File: src/rtl/ram_arbiter.sv
// Two-port (instruction fetch / load-store) front end for a single-port
// block RAM. Arbitrates round-robin under contention, registers read data
// back to the winning port, and turns byte-lane writes the RAM cannot do
// natively into a read-modify-write pair of cycles.
//
// Handshake: a requester raises req with stable addr/we/be/wdata and holds
// them until it sees gnt in the same cycle; exactly one rvalid pulse follows
// each grant on that port (1 cycle later, 2 for read-modify-write) and
// results are never queued, so there is no back-pressure.
module ram_arbiter #(
    parameter int RAM_WORDS = 1024
) (
    input  logic        clk,
    input  logic        rst_i,
    input  logic        i_req_i,
    input  logic [31:0] i_addr_i,
    output logic        i_gnt_o,
    output logic        i_rvalid_o,
    output logic [31:0] i_rdata_o,
    output logic        i_err_o,
    input  logic        d_req_i,
    input  logic        d_we_i,
    input  logic [3:0]  d_be_i,
    input  logic [31:0] d_addr_i,
    input  logic [31:0] d_wdata_i,
    output logic        d_gnt_o,
    output logic        d_rvalid_o,
    output logic [31:0] d_rdata_o,
    output logic        d_err_o,
    output logic        ram_en_o,
    output logic [3:0]  ram_we_o,
    output logic [31:0] ram_addr_o,
    output logic [31:0] ram_din_o,
    input  logic [31:0] ram_dout_i,
    output logic        dbg_state_o
);

    typedef enum logic {
        ST_IDLE = 1'b0,
        ST_RMW  = 1'b1
    } state_t;

    state_t      state_q, state_d;
    logic        rr_q;          // 0: instruction port wins the next tie
    logic        i_sel, d_sel;
    logic        i_oor, d_oor;
    logic        d_native, d_rmw;
    logic [31:0] merge_w;
    logic [31:0] merged_q, merged_d;
    logic [29:0] rmw_word_q;
    logic        unused_addr_lsbs;

    // Byte offsets are ignored: the RAM is word addressed.
    assign unused_addr_lsbs = ^{i_addr_i[1:0], d_addr_i[1:0]};

    assign i_oor    = {2'b00, i_addr_i[31:2]} >= 32'(RAM_WORDS);
    assign d_oor    = {2'b00, d_addr_i[31:2]} >= 32'(RAM_WORDS);
    assign d_native = (d_be_i == 4'b1111) || (d_be_i == 4'b0011) || (d_be_i == 4'b0001);
    assign d_rmw    = d_we_i && !d_oor && (d_be_i != 4'b0000) && !d_native;

    assign i_gnt_o     = i_sel;
    assign d_gnt_o     = d_sel;
    assign dbg_state_o = (state_q == ST_RMW);

    // Lane merge of new write data over the word currently read from the RAM.
    always_comb begin
        merge_w = ram_dout_i;
        for (int b = 0; b < 4; b++) begin
            if (d_be_i[b]) merge_w[8*b +: 8] = d_wdata_i[8*b +: 8];
        end
    end

    // Arbitration, RAM port drive and next-state selection.
    always_comb begin
        state_d    = state_q;
        merged_d   = merged_q;
        i_sel      = 1'b0;
        d_sel      = 1'b0;
        ram_en_o   = 1'b0;
        ram_we_o   = 4'b0000;
        ram_addr_o = 32'h0;
        ram_din_o  = 32'h0;
        case (state_q)
            ST_IDLE: begin
                if (i_req_i && d_req_i) begin
                    i_sel = !rr_q;
                    d_sel = rr_q;
                end else begin
                    i_sel = i_req_i;
                    d_sel = d_req_i;
                end
                if (i_sel && !i_oor) begin
                    ram_en_o   = 1'b1;
                    ram_addr_o = {i_addr_i[31:2], 2'b00};
                end
                if (d_sel && !d_oor) begin
                    ram_addr_o = {d_addr_i[31:2], 2'b00};
                    if (!d_we_i) begin
                        ram_en_o = 1'b1;
                    end else if (d_native) begin
                        ram_en_o  = 1'b1;
                        ram_we_o  = d_be_i;
                        ram_din_o = d_wdata_i;
                    end else if (d_rmw) begin
                        // Read phase: capture the merged word, write it next cycle.
                        ram_en_o = 1'b1;
                        merged_d = merge_w;
                        state_d  = ST_RMW;
                    end
                end
            end
            ST_RMW: begin
                ram_en_o   = 1'b1;
                ram_we_o   = 4'b1111;
                ram_addr_o = {rmw_word_q, 2'b00};
                ram_din_o  = merged_q;
                state_d    = ST_IDLE;
            end
            default: state_d = ST_IDLE;
        endcase
    end

    // State, round-robin pointer and read-modify-write context.
    always_ff @(posedge clk or posedge rst_i) begin
        if (rst_i) begin
            state_q    <= ST_IDLE;
            rr_q       <= 1'b0;
            merged_q   <= 32'h0;
            rmw_word_q <= 30'h0;
        end else begin
            state_q  <= state_d;
            merged_q <= merged_d;
            if (d_sel && d_rmw) rmw_word_q <= d_addr_i[31:2];
            if ((state_q == ST_IDLE) && i_req_i && d_req_i) rr_q <= !rr_q;
        end
    end

    // Registered responses; a write (direct, no-op or merged) acks with zero data.
    always_ff @(posedge clk or posedge rst_i) begin
        if (rst_i) begin
            i_rvalid_o <= 1'b0;
            i_rdata_o  <= 32'h0;
            i_err_o    <= 1'b0;
            d_rvalid_o <= 1'b0;
            d_rdata_o  <= 32'h0;
            d_err_o    <= 1'b0;
        end else begin
            i_rvalid_o <= i_sel;
            i_err_o    <= i_sel && i_oor;
            i_rdata_o  <= (i_sel && !i_oor) ? ram_dout_i : 32'h0;
            d_rvalid_o <= (d_sel && !d_rmw) || (state_q == ST_RMW);
            d_err_o    <= d_sel && d_oor;
            d_rdata_o  <= (d_sel && !d_oor && !d_we_i) ? ram_dout_i : 32'h0;
        end
    end

endmodule
File: config.mk
export PLATFORM = asap7
export DESIGN_NAME = ram_arbiter
export DESIGN_NICKNAME = d
export VERILOG_FILES = /design/src/rtl/ram_arbiter.sv
export SDC_FILE = /design/constraint.sdc
export NUM_CORES = 1
export LEC_CHECK = 0
export BUFFER_PORTS_ARGS = -buffer_cell BUFx3_ASAP7_75t_R
export CAP_MARGIN = 10
export CORE_MARGIN = 1
export CORE_UTILIZATION = 50
export CORNER = TC
export DETAILED_ROUTE_END_ITERATION = 10
export GPL_ROUTABILITY_DRIVEN = 0
export PLACE_DENSITY = 0.88
export SLEW_MARGIN = 20
export SYNTH_ARGS = -nofsm -noshare
export SYNTH_HDL_FRONTEND = slang
export SYNTH_SLANG_ARGS = --single-unit
File: constraint.sdc
# times in ps, capacitances in fF
create_clock -name clk -period 440 [get_ports clk]
set_input_delay 44 -clock clk [delete_from_list [all_inputs] [get_ports clk]]
set_output_delay 44 -clock clk [all_outputs]
set_load 1 [all_outputs]
==> impl_metrics.tcl <==
set metrics [dict create \
    synth_seq_cells 132 \
    syn_area_um2 92.3 \
    clock-sinks 132 \
    cellLeakagePower_uw 0.125 \
    clock_latency_ps 83 \
    synth_cell_types 23 \
    grt_max_degree 55 \
    wl_per_cell_um 1.93 \
    grt_pass1_vias 7437 \
    grt_pass1_wl_um 3650 \
    area.growth.synth_to_final_pct 46.0 \
    die_y_um 15.6 \
    finalCriticalPeriod_ps 425 \
    fin_crit_sh 0.966 \
    core_um2 183 \
    die_area_um2 243 \
    crit_type "reg2out" \
    clock.fmax_ghz 2.35 \
    path_clk_slew_ps 16 \
    finalNonFillerCells 1231 \
    setup_violations 0 \
    ys_seq_area_frac 0.542 \
    num_antenna_cells 0 \
    cp-start-kind "register" \
    synth_top_area_share 0.542 \
    cp.required_ps 396 \
    antenna_left 0 \
    placedCellCount 1111 \
    hold_viol_final 0 \
    drc_errors 0 \
    drtIter0Drc 157 \
    grt_setup_unrepaired "false" \
    yosys-top-cells-area "DFFASRHQNx1 54%, AND2x2 9.6%, INVx1 5.3%" \
    drive_gt1_frac 0.485 \
    slew_violations 0 \
    maxSlewHeadroom 0.414 \
    dp_hpwl_um 1640 \
    start_util 0.504 \
    cp_data_arrival_time_ps 381 \
    drt_pass1_iterations 4 \
    nets 1256 \
    vias 7585 \
    tns_ps 0 \
    ios 277 \
    netlist_instances 637 \
    status "complete, no violations" \
    wl_um 2380 \
    num-fill-cells 856 \
    grt_use_total 0.118 \
    finalClockSkew_ps 6.25 \
    routed_via_density 6.16 \
    cts_buffers 17 \
    place.port_buffers 270 \
    h-tree-depth 4 \
    endpoint_kind "output pin" \
    fp-row-count 50 \
    worst-r2r-setup-slack_ps 52 \
    cts_tree "done" \
    die_x_um 15.6 \
    gr-total-overflow 0 \
    tightest_slew_ps 187 \
    root_buffer "BUFx4" \
    maxCapViolations 0 \
    worst-path-max-fanout 34 \
    power.density_nw_per_um2 5420 \
    yosys_warnings 1 \
    synth_area_leader_cell "DFFASRHQNx1" \
    hold_class "in2async" \
    ir_drop_uv 2310 \
    clk_path_buf_depth 2 \
    syn_avg_cell_area_um2 0.145 \
]
## through the flow
step	instance area (um^2)	setup slack, ps	utilization	total power (uW)	hold WS [ps]
6_report	135	15.1	0.736	730	5.04
5_1_grt	135	4.74	0.736	749	0.855
4_1_cts	134	4.63	0.732	730	0.00249
3_5_place_dp	123	55.4	0.669	342	60.5
3_3_place_gp	123	54.9	0.669	341	60.7
2_1_floorplan	98.0	40.2	-	304	50.8
## metal layers
layer | up-vias | global-route usage | wire length, um
M4 | 170 | 0.0496 | 324
M6 | 0 | 0 | 0
M5 | 0 | 0.0519 | 166
M7 | - | 0 | 0
M1 | 2825 | - | -
M3 | 597 | 0.242 | 1160
M2 | 3993 | 0.238 | 727
## worst paths after layout
kind	from	to	cells after the start
setup / recovery	rr_q$_DFFE_PP0P_	ram_din_o[8]	6
min in group clk	d_req_i	d_rvalid_o$_DFF_PP0_	4
hold / removal	rst_i	d_rdata_o[21]$_DFF_PP0_	3
setup reg to reg	rr_q$_DFFE_PP0P_	merged_q[2]$_DFFE_PP0P_	6
hold reg to reg	rmw_word_q[25]$_DFFE_PP0P_	rmw_word_q[25]$_DFFE_PP0P_	1
max in group asynchronous	rst_i	merged_q[31]$_DFFE_PP0P_	4
## worst max-delay path, cell delays in order (launching register included)
cell and delay [ps]:
DFFASRHQNx1 76, AND2x2 34, OR3x1 45, NOR3x2 33, AND2x6 44, AO22x1 36
BUFx3 20
## cells in the mapped netlist
cell type and n:
AO21x1 35, AO221x1 11, BUFx3 3, AND3x1 3, TIEHIx1 1, NOR2x1 55, AO22x1 32, INVx1 112
BUFx6f 3, BUFx2 32, AOI211x1 1, AND2x2 101, OR4x1 11, AND4x1 3, OR3x1 3, XNOR2x2 1
NAND2x1 47, DFFASRHQNx1 132, TIELOx1 1, OA21x2 43, NOR3x1 2, OA211x2 1, OR5x1 4
## state kept, by name (all words and copies together), names as in the netlist
name	cells
d_err_o	1
d_rdata_o	32
d_rvalid_o	1
dbg_state_o	1
i_err_o	1
i_rdata_o	32
i_rvalid_o	1
merged_q	32
rmw_word_q	30
rr_q	1
## final cells by class
| type | count | area [um^2] | area share |
|---|---|---|---|
| inverters | 112 | 4.93 | 0.0366 |
| multi-input cells | 353 | 34.4 | 0.255 |
| flip-flops and latches | 132 | 50.0 | 0.371 |
| clock inverters | 4 | 0.350 | 0.00260 |
| repair buffers | 369 | 31.1 | 0.231 |
| well taps | 100 | 2.92 | 0.0216 |
| tie cells | 134 | 5.86 | 0.0435 |
| clock buffers | 27 | 5.09 | 0.0378 |
## cells by family (layout without fill, tap and decap cells)
logic type      count (synthesis)  count (layout)  share of synthesized area
other cells                     2             134                   0.000948
xor+xnor                        1               1                    0.00174
buf+inv                       150             512                     0.0860
flops                         132             132                      0.542
simple gates                  229             229                      0.222
compound gates                123             123                      0.147
## placed cells by master (no fill, tap or decap), types with 22 or more instances in the layout
cell	count
TIEHIx1	132
BUFx10	22
OA21x2	43
AND2x2	100
DFFASRHQNx1	132
AO21x1	35
INVx1	111
BUFx3	280
NAND2x1	47
NOR2x1	55
AO22x1	32
BUFx2	89
## report_power, final
group	internal [uW]	switching [uW]	leakage, uW
clock	239	139	0.00790
combinational	51.5	44.1	0.0947
sequential	253	2.99	0.0228
## what timing repair did
action,CTS,global route
hold endpoints to repair,126,6
setup buffers,0,2
pin swaps,0,1
endpoints found under the setup margin,35,43
resized for setup,1,2
hold buffers,82,5
(Power assumes the default switching activity.)
